$ cat config.mk
export PLATFORM = ihp-sg13g2
export DESIGN_NAME = onehot_sweep_gen
export DESIGN_NICKNAME = d
export VERILOG_FILES = /design/src/rtl/onehot_sweep_gen.sv
export SDC_FILE = /design/constraint.sdc
export NUM_CORES = 1
export LEC_CHECK = 0
export ABC_CLOCK_PERIOD_IN_PS = 5500
export CAP_MARGIN = 25
export CORE_ASPECT_RATIO = 0.9
export CORE_MARGIN = 18
export CORE_UTILIZATION = 35
export CTS_BUF_LIST = sg13g2_buf_16
export CTS_CLUSTER_SIZE = 6
export DETAILED_ROUTE_END_ITERATION = 10
export DONT_BUFFER_PORTS = 1
export GPL_TIMING_DRIVEN = 0
export HOLD_SLACK_MARGIN = 0.1
export PLACE_DENSITY = 0.48
export SYNTH_ARGS = -nofsm -noshare
export SYNTH_HDL_FRONTEND = slang
export SYNTH_SLANG_ARGS = --single-unit
$ cat constraint.sdc
create_clock -name clk -period 5.5 [get_ports clk]
set_clock_uncertainty 0.15 [all_clocks]
set_input_delay 1.65 -clock clk [delete_from_list [all_inputs] [get_ports clk]]
set_output_delay 1.65 -clock clk [all_outputs]
set_load 0.05 [all_outputs]
$ cat src/rtl/onehot_sweep_gen.sv
// One-hot sweep stimulus generator: delivers every bit position exactly once over valid/ready,
// holding GATED_BIT back until one of its prerequisites was accepted at least GAP cycles earlier.
module onehot_sweep_gen #(
    parameter int WIDTH     = 105,
    parameter int GATED_BIT = 89,
    parameter int PREREQ_A  = 96,
    parameter int PREREQ_B  = 101,
    parameter int GAP       = 2
) (
    input  logic             clk,
    input  logic             rst_n,
    input  logic             start,
    input  logic             dir,
    output logic             x_valid,
    input  logic             x_ready,
    output logic [WIDTH-1:0] x,
    output logic [WIDTH-1:0] coverage,
    output logic             busy,
    output logic             done
);
    localparam int IW = (WIDTH > 1) ? $clog2(WIDTH) : 1;
    localparam int CW = (GAP > 1) ? $clog2(GAP) : 1;
    localparam logic [IW-1:0]    FIRST_IDX = {IW{1'b0}};
    localparam logic [IW-1:0]    LAST_IDX  = IW'(WIDTH - 1);
    localparam logic [IW-1:0]    GATED_IDX = IW'(GATED_BIT);
    localparam logic [CW-1:0]    CNT_MAX   = CW'(GAP - 1);
    localparam logic [WIDTH-1:0] ONE_W     = WIDTH'(1);
    localparam logic [WIDTH-1:0] ZERO_W    = {WIDTH{1'b0}};

    typedef enum logic [1:0] {
        S_IDLE  = 2'd0,
        S_SWEEP = 2'd1,
        S_FLUSH = 2'd2,
        S_DONE  = 2'd3
    } state_t;

    function automatic logic is_last(input logic [IW-1:0] pos, input logic d);
        if (d) begin
            is_last = (pos == FIRST_IDX);
        end else begin
            is_last = (pos == LAST_IDX);
        end
    endfunction

    function automatic logic [IW-1:0] step(input logic [IW-1:0] pos, input logic d);
        if (d) begin
            step = pos - IW'(1);
        end else begin
            step = pos + IW'(1);
        end
    endfunction

    function automatic logic [WIDTH-1:0] onehot(input logic [IW-1:0] pos);
        onehot = ONE_W << pos;
    endfunction

    state_t           state_q, state_d;
    logic [IW-1:0]    idx_q, idx_d;
    logic             dir_q, dir_d;
    logic             deferred_q, deferred_d;
    logic             prereq_seen_q, prereq_seen_d;
    logic [CW-1:0]    gap_cnt_q, gap_cnt_d;
    logic [WIDTH-1:0] coverage_q, coverage_d;
    logic [WIDTH-1:0] x_q, x_d;
    logic             x_valid_q, x_valid_d;
    logic             busy_q, busy_d;
    logic             done_q, done_d;

    logic             xfer_s;
    logic             start_s;
    logic             elig_s;
    logic             adv_s;
    logic             adv_dir_s;
    logic             cand_ok_s;
    logic [IW-1:0]    cand_s;
    logic             skip_s;
    logic             next_ok_s;
    logic [IW-1:0]    next_pos_s;
    logic [WIDTH-1:0] flush_word_s;

    // Next-state, gating bookkeeping and next registered outputs.
    always_comb begin
        state_d       = state_q;
        idx_d         = idx_q;
        dir_d         = dir_q;
        deferred_d    = deferred_q;
        prereq_seen_d = prereq_seen_q;
        gap_cnt_d     = gap_cnt_q;
        coverage_d    = coverage_q;
        x_d           = ZERO_W;
        x_valid_d     = 1'b0;
        adv_s         = 1'b0;
        cand_ok_s     = 1'b0;
        cand_s        = idx_q;

        xfer_s  = x_valid_q && x_ready;
        start_s = start && ((state_q == S_IDLE) || (state_q == S_DONE));

        // The counter restarts only on the first prerequisite of a sweep and then saturates.
        if (start_s) begin
            prereq_seen_d = 1'b0;
            gap_cnt_d     = {CW{1'b0}};
        end else if (xfer_s && !prereq_seen_q && (x_q[PREREQ_A] || x_q[PREREQ_B])) begin
            prereq_seen_d = 1'b1;
            gap_cnt_d     = {CW{1'b0}};
        end else if (prereq_seen_q && (gap_cnt_q != CNT_MAX)) begin
            gap_cnt_d = gap_cnt_q + CW'(1);
        end else begin
            gap_cnt_d = gap_cnt_q;
        end
        // Eligibility is judged for the cycle the next registered word will be on the bus.
        elig_s       = prereq_seen_d && (gap_cnt_d == CNT_MAX);
        flush_word_s = elig_s ? onehot(GATED_IDX) : ZERO_W;

        if (xfer_s) begin
            coverage_d = coverage_q | x_q;
        end else begin
            coverage_d = coverage_q;
        end

        case (state_q)
            S_IDLE, S_DONE: begin
                if (start_s) begin
                    dir_d      = dir;
                    deferred_d = 1'b0;
                    coverage_d = ZERO_W;
                    adv_s      = 1'b1;
                    cand_ok_s  = 1'b1;
                    cand_s     = dir ? LAST_IDX : FIRST_IDX;
                end else begin
                    adv_s = 1'b0;
                end
            end
            S_SWEEP: begin
                if (xfer_s) begin
                    adv_s     = 1'b1;
                    cand_ok_s = !is_last(idx_q, dir_q);
                    cand_s    = step(idx_q, dir_q);
                end else begin
                    x_valid_d = 1'b1;
                    x_d       = x_q;
                end
            end
            S_FLUSH: begin
                if (xfer_s) begin
                    state_d = S_DONE;
                end else begin
                    x_valid_d = elig_s;
                    x_d       = flush_word_s;
                end
            end
            default: begin
                state_d = S_IDLE;
            end
        endcase

        // A gated candidate that is not yet eligible is stepped over within the same cycle.
        adv_dir_s  = start_s ? dir : dir_q;
        skip_s     = adv_s && cand_ok_s && (cand_s == GATED_IDX) && !elig_s;
        next_ok_s  = cand_ok_s && !(skip_s && is_last(cand_s, adv_dir_s));
        next_pos_s = skip_s ? step(cand_s, adv_dir_s) : cand_s;

        if (adv_s) begin
            if (skip_s) begin
                deferred_d = 1'b1;
            end else begin
                deferred_d = deferred_d;
            end
            if (next_ok_s) begin
                state_d   = S_SWEEP;
                idx_d     = next_pos_s;
                x_valid_d = 1'b1;
                x_d       = onehot(next_pos_s);
            end else if (deferred_d) begin
                state_d   = S_FLUSH;
                x_valid_d = elig_s;
                x_d       = flush_word_s;
            end else begin
                state_d = S_DONE;
            end
        end else begin
            idx_d = idx_d;
        end

        busy_d = (state_d == S_SWEEP) || (state_d == S_FLUSH);
        done_d = (state_d == S_DONE);
    end

    // State and output registers.
    always_ff @(posedge clk or negedge rst_n) begin
        if (!rst_n) begin
            state_q       <= S_IDLE;
            idx_q         <= {IW{1'b0}};
            dir_q         <= 1'b0;
            deferred_q    <= 1'b0;
            prereq_seen_q <= 1'b0;
            gap_cnt_q     <= {CW{1'b0}};
            coverage_q    <= ZERO_W;
            x_q           <= ZERO_W;
            x_valid_q     <= 1'b0;
            busy_q        <= 1'b0;
            done_q        <= 1'b0;
        end else begin
            state_q       <= state_d;
            idx_q         <= idx_d;
            dir_q         <= dir_d;
            deferred_q    <= deferred_d;
            prereq_seen_q <= prereq_seen_d;
            gap_cnt_q     <= gap_cnt_d;
            coverage_q    <= coverage_d;
            x_q           <= x_d;
            x_valid_q     <= x_valid_d;
            busy_q        <= busy_d;
            done_q        <= done_d;
        end
    end

    assign x_valid  = x_valid_q;
    assign x        = x_q;
    assign coverage = coverage_q;
    assign busy     = busy_q;
    assign done     = done_q;

endmodule

==> impl_results.md, run 1 <==
* Commonest cells in the netlist: dfrbpq_1 (225), nand2_1 (146), nor2_1 (122), o21ai_1 (122), a21oi_1 (117)
* Max-fanout violation count at 0
* Die Wd at 271.4 microns
* FILL cells at 2938
* Total CTS buffers at 47
* Simple-gate portion of the synthesized area at 0.1655
* Ranking of synthesized cells by area: dfrbpq_1 (63%), o21ai_1 (6.3%), a21oi_1 (6.1%)
* Warnings from Yosys at 1
* Critical path launch point type: input pin
* Post-CTS setup repair buffer count at 0
* Compound-Gate Fraction of Synth Area at 0.1430
* Syn nets at 957
* Boundary pin count at 218
* Drt drc at 0
* Clock Latency Late Sink at 0.26 ns
* Relative slew slack at 0.8472
* Critical Path End Type: flop
* Slew Limit Fails at 0
* Die area at 67260 sq um
* Clock sinks at 225
* WL Metal3 at 25.13 mm
* Ant. Diodes at 0
* Final RePlAce weighted congestion at 0.5414
* TNS Setup at 0 ns
* Min Tclk post-route at 3.741 ns
* Largest vdd supply drop at 7.489 mV
* Core ar. at 48800 sq um
* Worst slew pin tran at 0.3831 ns
* Pin count of the biggest net entering global routing at 226
* Final net count at 1065
* Vias in the first global route at 7683
* CTS tree: done
* Synth cell types at 33
* Crit share post-route at 0.6801
* Iteration-0 DRC count of the detailed router at 360
* IO Port Bufs at 0
* Final WL at 48.47 mm
* Final ANT Viol Nets at 0
* Routed length on Metal2 at 22.80 mm
* Post-synthesis xor/xnor area fraction at 0.004991
* Htree depth at 3
* Vias post-DR at 7285
* Fin. Hold Viols at 0
* Yosys top cell by area: dfrbpq_1
* Register area at 11020 sq um
* RSZ-0062 raised after global routing: no
* Tot GR Track Use at 0.09280
* Clock transition at the registers of the reported paths at 0.02 ns
* Largest family of logic cells by synthesized area: simple AND/OR/NAND/NOR gates
* Hold WC Path Type: reg -> reg
* Share of post-route cells with drive strength above 1 at 0.08483
* Die H at 247.8 microns
* GRT overflow at 0
* Root buf cell: buf_16
* Multiplexer share of the synthesized area at 0.004159
* First-pass GRT wire length at 68.27 mm
* Max cap viols at 0
* Status: finished, final reports clean
* Final Util at 0.4122
* Mapped Avg Cell Area at 18.33 sq um
* Post-synthesis cell count at 952
* N_taps at 0
* Crit path arrival time at 3.70 ns
* Clock buffer depth at 3
* Worst Path Required at 5.46 ns
* CTS Hold Bufs at 0
* First-pass detailed-route iteration total at 5
* Leak at 1919 nW
* Area Overhead vs Synth at 15.25%
* Yosys top cell area share at 0.6317
* Final Power at 6.248 mW
* Most numerous cell in the Yosys netlist: dfrbpq_1
* Antenna violations before repair at 0
* Pwr Density at 310.6 nW/um^2
* Vias/cell at 6.866
* Area occupied by multi-input gates at 5545 sq um
* #FFs+latches synth at 225
* Register area share after synthesis at 0.6317
* Setup Viol. Count Final at 0
* Starting Density at 0.3576
* CP Max Fanout at 8
* Synth Cell Area at 17450 sq um
* CP Class: in -> reg
* Main synth FF type: dfrbpq_1
* Fmax at 267.3 MHz
* Metal4 wire length at 534 microns
* Wire length per cell at 45.68 microns
* Num rows at 55
* Placed wire-length estimate at 36.82 mm
* PostCTS Resize Cnt at 0
==> state kept, by name, summed over array words and instances, names as in the netlist <==
register       cells
idx_q              7
done               1
coverage         105
state_q            2
x                105
deferred_q         1
busy               1
prereq_seen_q      1
x_valid            1
dir_q              1
==> report_power, final <==
group | switching [mW] | internal, mW | total [mW]
clock | 0.576 | 1.30 | 1.87
combinational | 0.741 | 0.394 | 1.14
sequential | 0.596 | 2.64 | 3.24
total | 1.91 | 4.33 | 6.25
==> layer usage <==
| layer | vias up | GRT usage | part of all wire |
|---|---|---|---|
| Metal4 | 2 | 0.001652 | 0.011 |
| Metal5 | - | 0 | 0.00014 |
| Metal3 | 72 | 0.1729 | 0.52 |
| Metal2 | 3572 | 0.1982 | 0.47 |
| Metal1 | 3639 | - | - |
==> kinds of logic (layout without fill, tap and decap cells) <==
logic type,Yosys count,count (layout)
AOI/OAI and AO/OA,266,266
xor gates and xnor gates,6,6
buffers and inverters,86,195
DFF,225,225
muxes,4,4
and+or+nand+nor,365,365
==> layout by cell type, fill, tap and decap left out, types with 2 or more instances in the layout <==
master,instances
xnor2_1,4
nand2b_1,15
buf_4,13
a22oi_1,16
and2_1,12
and4_1,4
o21ai_1,122
mux2_1,4
xor2_1,2
nand4_1,5
a21oi_1,117
a221oi_1,7
dfrbpq_1,225
nor2_1,122
nand2_1,146
buf_2,11
or2_1,8
nor3_1,8
nor4_1,2
buf_16,49
nor2b_1,9
buf_8,10
inv_1,10
buf_1,101
nand3_1,27
a21o_1,3
==> per-stage QoR <==
step           worst slack, ns  area (sq um)  hold WS [ns]  cells
2_1_floorplan            2.397         17450        0.1525    952
3_3_place_gp             1.912         17450        0.2038    952
3_5_place_dp             1.502         17880        0.2009   1011
4_1_cts                  1.786         20110        0.2075   1061
5_1_grt                  1.618         20110        0.2388   1061
6_report                 1.759         20110        0.2080   1061
==> final timing paths <==
check | startpoint | to | slack, ns | cells after the start
worst max register to register | x_valid | x[71] | 2.72 | 15
min in group asynchronous | rst_n | x[37] | 1.36 | 0
worst min register to register | deferred_q | deferred_q | 0.21 | 2
worst min-delay path | deferred_q | deferred_q | 0.21 | 2
worst max-delay path | x_ready | x[71] | 1.76 | 15
max in group asynchronous | rst_n | x[93] | 3.63 | 0
==> worst max-delay path: stages <==
cell      delay, ns
and2_1         0.07
buf_1          0.13
and2_1         0.13
buf_2          0.09
buf_1          0.21
nand2_1        0.09
mux2_1         0.13
buf_4          0.10
nor2_2         0.19
nand2b_1       0.14
buf_8          0.11
buf_1          0.17
buf_8          0.13
buf_1          0.21
o21ai_1        0.16
==> layout make-up <==
class,count,area share
Multi-Input combinational cell,641,0.2757
Clock inverter,1,0.0005413
Inverter,10,0.002706
Buffer,76,0.04123
Clock buffer,49,0.1105
Timing Repair Buffer,59,0.02129
Sequential cell,225,0.5480
No activity file was read; power rests on OpenSTA's default activity.
==> run 2: changes to the inputs <==
--- a/config.mk
+++ b/config.mk
@@ -5,7 +5,8 @@
 export SDC_FILE = /design/constraint.sdc
 export NUM_CORES = 1
 export LEC_CHECK = 0
-export ABC_CLOCK_PERIOD_IN_PS = 5500
+export ABC_AREA = 1
+export ABC_CLOCK_PERIOD_IN_PS = 3300
 export CAP_MARGIN = 25
 export CORE_ASPECT_RATIO = 0.9
 export CORE_MARGIN = 18
@@ -16,7 +17,7 @@
 export DONT_BUFFER_PORTS = 1
 export GPL_TIMING_DRIVEN = 0
 export HOLD_SLACK_MARGIN = 0.1
-export PLACE_DENSITY = 0.48
+export PLACE_DENSITY = 0.5
 export SYNTH_ARGS = -nofsm -noshare
 export SYNTH_HDL_FRONTEND = slang
 export SYNTH_SLANG_ARGS = --single-unit
==> constraint.sdc (replaced) <==
create_clock -name clk -period 3.3 [get_ports clk]
set_clock_uncertainty 0.15 [all_clocks]
set_input_delay 0.99 -clock clk [delete_from_list [all_inputs] [get_ports clk]]
set_output_delay 0.99 -clock clk [all_outputs]
set_load 0.05 [all_outputs]
==> run 2 against run 1 <==
Synthesized area decreased by 0.85%. Largest power group unchanged. Flip-flop and latch count stayed put. Clock power up 66%. Critical endpoint is now x[93]. Critical path type unchanged. Global-route usage fell by 0.31 points. Largest cell class unchanged. Power increased by 43%. First-iteration DRC count increased by 6.4%. Sequential share of layout area increased by 0.24 points.
==> impl_results.md, run 2 <==
* Status: finished, final reports clean
* Crit path arrival time at 3.19 ns
* RSZ-0062 raised after global routing: yes
* Max cap viols at 0
* Yosys top cell by area: dfrbpq_1
* Most frequent cells in the layout: dfrbpq_1 (225), nor2_1 (139), nand2_1 (138), buf_1 (119), a21oi_1 (114)
* Total CTS buffers at 47
* Antenna violations before repair at 0
* Iteration-0 DRC count of the detailed router at 383
* Vias/cell at 6.661
* Fin. Hold Viols at 0
* Crit path max-delay cell type: nor3_1
* WL Metal3 at 24.60 mm
* Metal4 wire length at 676 microns
* Warnings from Yosys at 1
* Busiest grt layer: Metal2
* Final RePlAce weighted congestion at 0.5416
* Final net count at 1121
* Leak at 1893 nW
* Register area share after synthesis at 0.6371
* Main synth FF type: dfrbpq_1
* Synth cell types at 25
* Clock buffer depth at 3
* Commonest cells in the netlist: dfrbpq_1 (225), nor2_1 (139), nand2_1 (138)
* Yosys top cell area share at 0.6371
* Die area at 66760 sq um
* Mapped Avg Cell Area at 17.28 sq um
* Wire length per cell at 41.68 microns
* Vias post-DR at 7440
* Worst hold slack at 0.1792 ns
* Worst slew pin tran at 0.5197 ns
* Commonest non-fill, non-tap cell in the layout: dfrbpq_1
* Min Tclk post-route at 3.223 ns
* Synth Cell Area at 17300 sq um
* Area Overhead vs Synth at 15.74%
* Worst path cell trace: nand2_2 > nor3_2 > inv_1 > nor2_1 > o21ai_1 > nand2_1 > a21oi_1 > nand3_1 > nor2_2 > nand2_2 > nand2_2 > nor2_2 > nand2_1 > nor3_1 > nand3_1 > o21ai_1
* Num rows at 55
* Max-fanout violation count at 0
* Routed length on Metal2 at 21.20 mm
* Placed wire-length estimate at 35.19 mm
* CTS Hold Bufs at 0
* CP Max Fanout at 7
* Drt drc at 0
* Pin count of the biggest net entering global routing at 226
* CP most frequent cell: nand2_2
* Fmax at 310.2 MHz
* N_taps at 0
* Clock Latency Late Sink at 0.26 ns
* Post-synthesis cell count at 1001
* Worst path max stage delay at 0.41 ns
* Metal4 track demand over resource at 0
* First-pass detailed-route iteration total at 4
* Root buf cell: buf_16
* Clock sinks at 225
* Routing usage on Metal2 at 0.1888
* IO Port Bufs at 0
* Hold WC Path Type: reg -> reg
* CTS tree: done
* Ant. Diodes at 0
* Final WL at 46.56 mm
* Core ar. at 48600 sq um
* Worst Path Required at 3.27 ns
* Pwr Density at 444.6 nW/um^2
* First-pass GRT wire length at 65.87 mm
* Boundary pin count at 218
* Placed cell area at 17720 sq um
* Non-Filler Cell Area, Final at 20030 sq um
* Crit share post-route at 0.9768
* GRT overflow at 0
* Ranking of synthesized cells by area: dfrbpq_1 (64%), a21oi_1 (6.0%), nor2_1 (5.8%)
* #FFs+latches synth at 225
* Most numerous cell in the Yosys netlist: dfrbpq_1
* CP Class: in -> reg
* Metal3 Usage GRT at 0.1706
* Relative slew slack at 0.7927
* Critical path launch point type: input pin
* Htree depth at 3
* Share of post-route cells with drive strength above 1 at 0.07431
* Setup Viol. Count Final at 0
* Dpl cells at 1058
* Die H at 246.9 microns
* Final ANT Viol Nets at 0
* Die Wd at 270.4 microns
* Fin cells at 1117
* Critical Path End Type: flop
* Syn nets at 1006
* Tot GR Track Use at 0.08967
* Vias in the first global route at 7766
* Largest vdd supply drop at 24.15 mV
* Starting Density at 0.3560
* R2R Setup Slk at 0.41 ns
* Clock transition at the registers of the reported paths at 0.02 ns
* Slew Limit Fails at 0
[run 2: layout make-up]
type	instances	area [sq um]
fill	2955	28570
timing repair buffer	66	482.6
clock buffer	49	2223
multi-input combinational	619	5293
clock inverter	1	10.89
sequential	225	11020
buffer	59	455.4
inverter	98	538.9
[run 2: worst max-delay path, delay by kind of cell]
| family | cells | cell delay [ns] |
|---|---|---|
| AO/OA/AOI/OAI | 3 | 0.23 |
| AND/OR/NAND/NOR | 12 | 1.79 |
| buffers and inverters | 1 | 0.20 |
[run 2: worst paths after layout]
path / to / cells after the start / startpoint
min reg2reg: idx_q[6] / 2 / idx_q[6]
max reg2reg: x[93] / 16 / x_valid
min in group asynchronous: coverage[70] / 0 / rst_n
min: idx_q[6] / 2 / idx_q[6]
max: x[93] / 16 / x_ready
max in group asynchronous: x[42] / 0 / rst_n
[run 2: timing repair]
item	CTS	global route
setup endpoints to repair	0	4
resized for setup	0	1
setup buffers	0	9
[run 2: report_power, final]
group / switching, mW / total (mW) / internal [mW]
sequential: 0.254 / 4.17 / 3.92
clock: 0.941 / 3.10 / 2.16
combinational: 1.24 / 1.63 / 0.391
total: 2.44 / 8.90 / 6.47
[run 2: kinds of logic after synthesis]
logic type	synth area share
xor+xnor	0.003356
flops	0.6371
buf+inv	0.05747
simple gates	0.1967
compound gates	0.1054
[run 2: per-stage QoR]
step                power, mW  utilization  setup WS, ns    TNS, ns
global route            9.217       0.4121     -0.006924  -0.006924
global placement        5.619       0.3560       -0.2602     -1.031
detailed placement      5.798       0.3645       -0.2357     -1.511
finish                  8.904       0.4121       0.07659          0
CTS                     8.902       0.4105       0.03893          0
floorplan               5.111            -        0.5554          0
[run 2: per-layer routing]
metal | vias to the layer above | part of all wire
Metal2 | 3599 | 0.46
Metal4 | 10 | 0.015
Metal5 | - | 0.0018
Metal1 | 3706 | -
Metal3 | 125 | 0.53
==> run 3: changes to the inputs <==
--- a/config.mk
+++ b/config.mk
@@ -17,7 +17,9 @@
 export DONT_BUFFER_PORTS = 1
 export GPL_TIMING_DRIVEN = 0
 export HOLD_SLACK_MARGIN = 0.1
+export MAX_ROUTING_LAYER = Metal4
 export PLACE_DENSITY = 0.5
+export SETUP_SLACK_MARGIN = 0.2
 export SYNTH_ARGS = -nofsm -noshare
 export SYNTH_HDL_FRONTEND = slang
 export SYNTH_SLANG_ARGS = --single-unit
==> run 3 against run 2 <==
Cell area is 0.16% higher. Worst hold slack lost 0.0040 ns. Non-clock buffer count is 1 higher. Cell count about the same. Die area unchanged. Sequential power is essentially flat. Sequential share of layout area down 0.090 points. Routed wire length about the same. Power increased by 0.24%. Critical path depth decreased by 2.
==> impl_results.md, run 3 (synthesis results as in run 2) <==
* Register area at 11020 sq um
* Most frequent cells in the layout: dfrbpq_1 (225), nor2_1 (139), nand2_1 (138), buf_1 (118), a21oi_1 (114)
* Final ANT Viol Nets at 0
* N_taps at 0
* Clock transition at the registers of the reported paths at 0.02 ns
* CP most frequent cell: nand3_1
* Hold WC Path Type: reg -> reg
* Boundary pin count at 218
* Max cap viols at 0
* First-pass detailed-route iteration total at 4
* First-pass GRT wire length at 66.11 mm
* Pwr Density at 445.0 nW/um^2
* Share of post-route cells with drive strength above 1 at 0.07871
* Leak at 1892 nW
* Final net count at 1122
* Final WL at 46.56 mm
* CTS tree: done
* RSZ-0062 raised after global routing: no
* Min Tclk post-route at 2.979 ns
* Starting Density at 0.3560
* Critical path launch point type: input pin
* Num rows at 55
* Relative slew slack at 0.8103
* Setup WS post-layout at 0.3206 ns
* Die area at 66760 sq um
* Worst path max stage delay at 0.27 ns
* Placed wire-length estimate at 35.19 mm
* FILL cells at 2953
* Total CTS buffers at 47
* Vias post-DR at 7428
* Commonest non-fill, non-tap cell in the layout: dfrbpq_1
* Clock Latency Late Sink at 0.26 ns
* Tot GR Track Use at 0.1241
* Largest vdd supply drop at 24.38 mV
* Wire length per cell at 41.65 microns
* Crit path launch: x_ready
* Worst slew pin tran at 0.4756 ns
* Iteration-0 DRC count of the detailed router at 376
* Die Wd at 270.4 microns
* Die H at 246.9 microns
* Root buf cell: buf_16
* Setup Viol. Count Final at 0
* Crit path arrival time at 2.96 ns
* Drt drc at 0
* Crit share post-route at 0.9029
* Area Overhead vs Synth at 15.93%
* Final RePlAce weighted congestion at 0.6765
* Pre-CTS setup slack at -0.2357 ns
* Critical Path End Type: flop
* IO Port Bufs at 0
* CP Class: in -> reg
* Area occupied by multi-input gates at 5314 sq um
* Slew Limit Fails at 0
* Non-Filler Cell Area, Final at 20060 sq um
* CTS Hold Bufs at 0
* Clock sinks at 225
* Antenna violations before repair at 0
* Pin count of the biggest net entering global routing at 226
* Vias in the first global route at 7830
* Worst path cell trace: nand2_2 > nor3_2 > inv_1 > o21ai_1 > nand2_1 > nor2_1 > nand3_1 > nor2_2 > nand3_1 > nand2_2 > nand3_1 > nor3_2 > nand2_1 > o21ai_1
* CP Max Fanout at 4
* Status: finished, final reports clean
* Fmax at 335.6 MHz
* Vias/cell at 6.644
* WP buf/inv at 1
* Hold Startpoint: idx_q[6]
* Worst Path Required at 3.28 ns
* GRT overflow at 0
* Top delay family on crit path: simple AND/OR/NAND/NOR gates
* Core ar. at 48600 sq um
* R2R Path Start: dir_q
* Ant. Diodes at 0
* Fin. Hold Viols at 0
* Crit path max-delay cell type: nor3_2
* Clock buffer depth at 3
* Placed cell area at 17720 sq um
* Max-fanout violation count at 0
* Htree depth at 3
[run 3: cell types whose count changed in the layout (fill, tap and decap cells not counted)]
cell    previous run  this run
buf_1            119       118
nor3_2            12        15
buf_2              4         6
nor3_1             6         3
[run 3: area by class of cell]
class	count	share of cell area
multi-input combinational	619	0.2649
clock buffer	49	0.1108
clock inverter	1	0.0005427
buffer	59	0.02270
inverter	98	0.02687
sequential	225	0.5495
timing repair buffer	67	0.02460
[run 3: worst paths after layout]
| path | endpoint | slack, ns | depth (start not counted) |
|---|---|---|---|
| max | x[54] | 0.32 | 14 |
| min | idx_q[6] | 0.18 | 2 |
| max reg2reg | x[100] | 0.47 | 16 |
| min reg2reg | idx_q[6] | 0.18 | 2 |
| max in group asynchronous | coverage[57] | 1.92 | 0 |
| min in group asynchronous | coverage[70] | 0.72 | 0 |
[run 3: layer usage]
layer	GRT usage	vias up	wire length [microns]
Metal1	-	3707	-
Metal5	-	-	0
Metal3	0.1723	142	24750
Metal2	0.1878	3579	20740
Metal4	0	0	1072
[run 3: power by group]
| part | total (mW) | switching (mW) | internal, mW |
|---|---|---|---|
| clock | 3.11 | 0.946 | 2.16 |
| combinational | 1.65 | 1.25 | 0.394 |
| sequential | 4.17 | 0.254 | 3.92 |
| total | 8.93 | 2.45 | 6.47 |
[run 3: timing repair]
action	4_1_cts	5_1_grt
endpoints found under the hold margin	0	0
setup endpoints to repair	5	59
gates resized for setup	0	5
setup buffers	7	3
pin swaps	4	3
[run 3: tightest hold or removal path, stage by stage (launching register included)]
cell and delay, ns:
dfrbpq_1 0.17, inv_1 0.05, o21ai_1 0.07
[run 3: stage by stage]
step	util	TNS (ns)	hold WS, ns	std cells	power, mW
after floorplan	-	0	0.1367	1001	5.111
after global placement	0.3560	-1.031	0.1624	1001	5.619
after detailed placement	0.3645	-1.511	0.1717	1058	5.798
after CTS	0.4116	0	0.1817	1115	8.908
after global routing	0.4127	0	0.2059	1118	9.226
final	0.4127	0	0.1752	1118	8.926
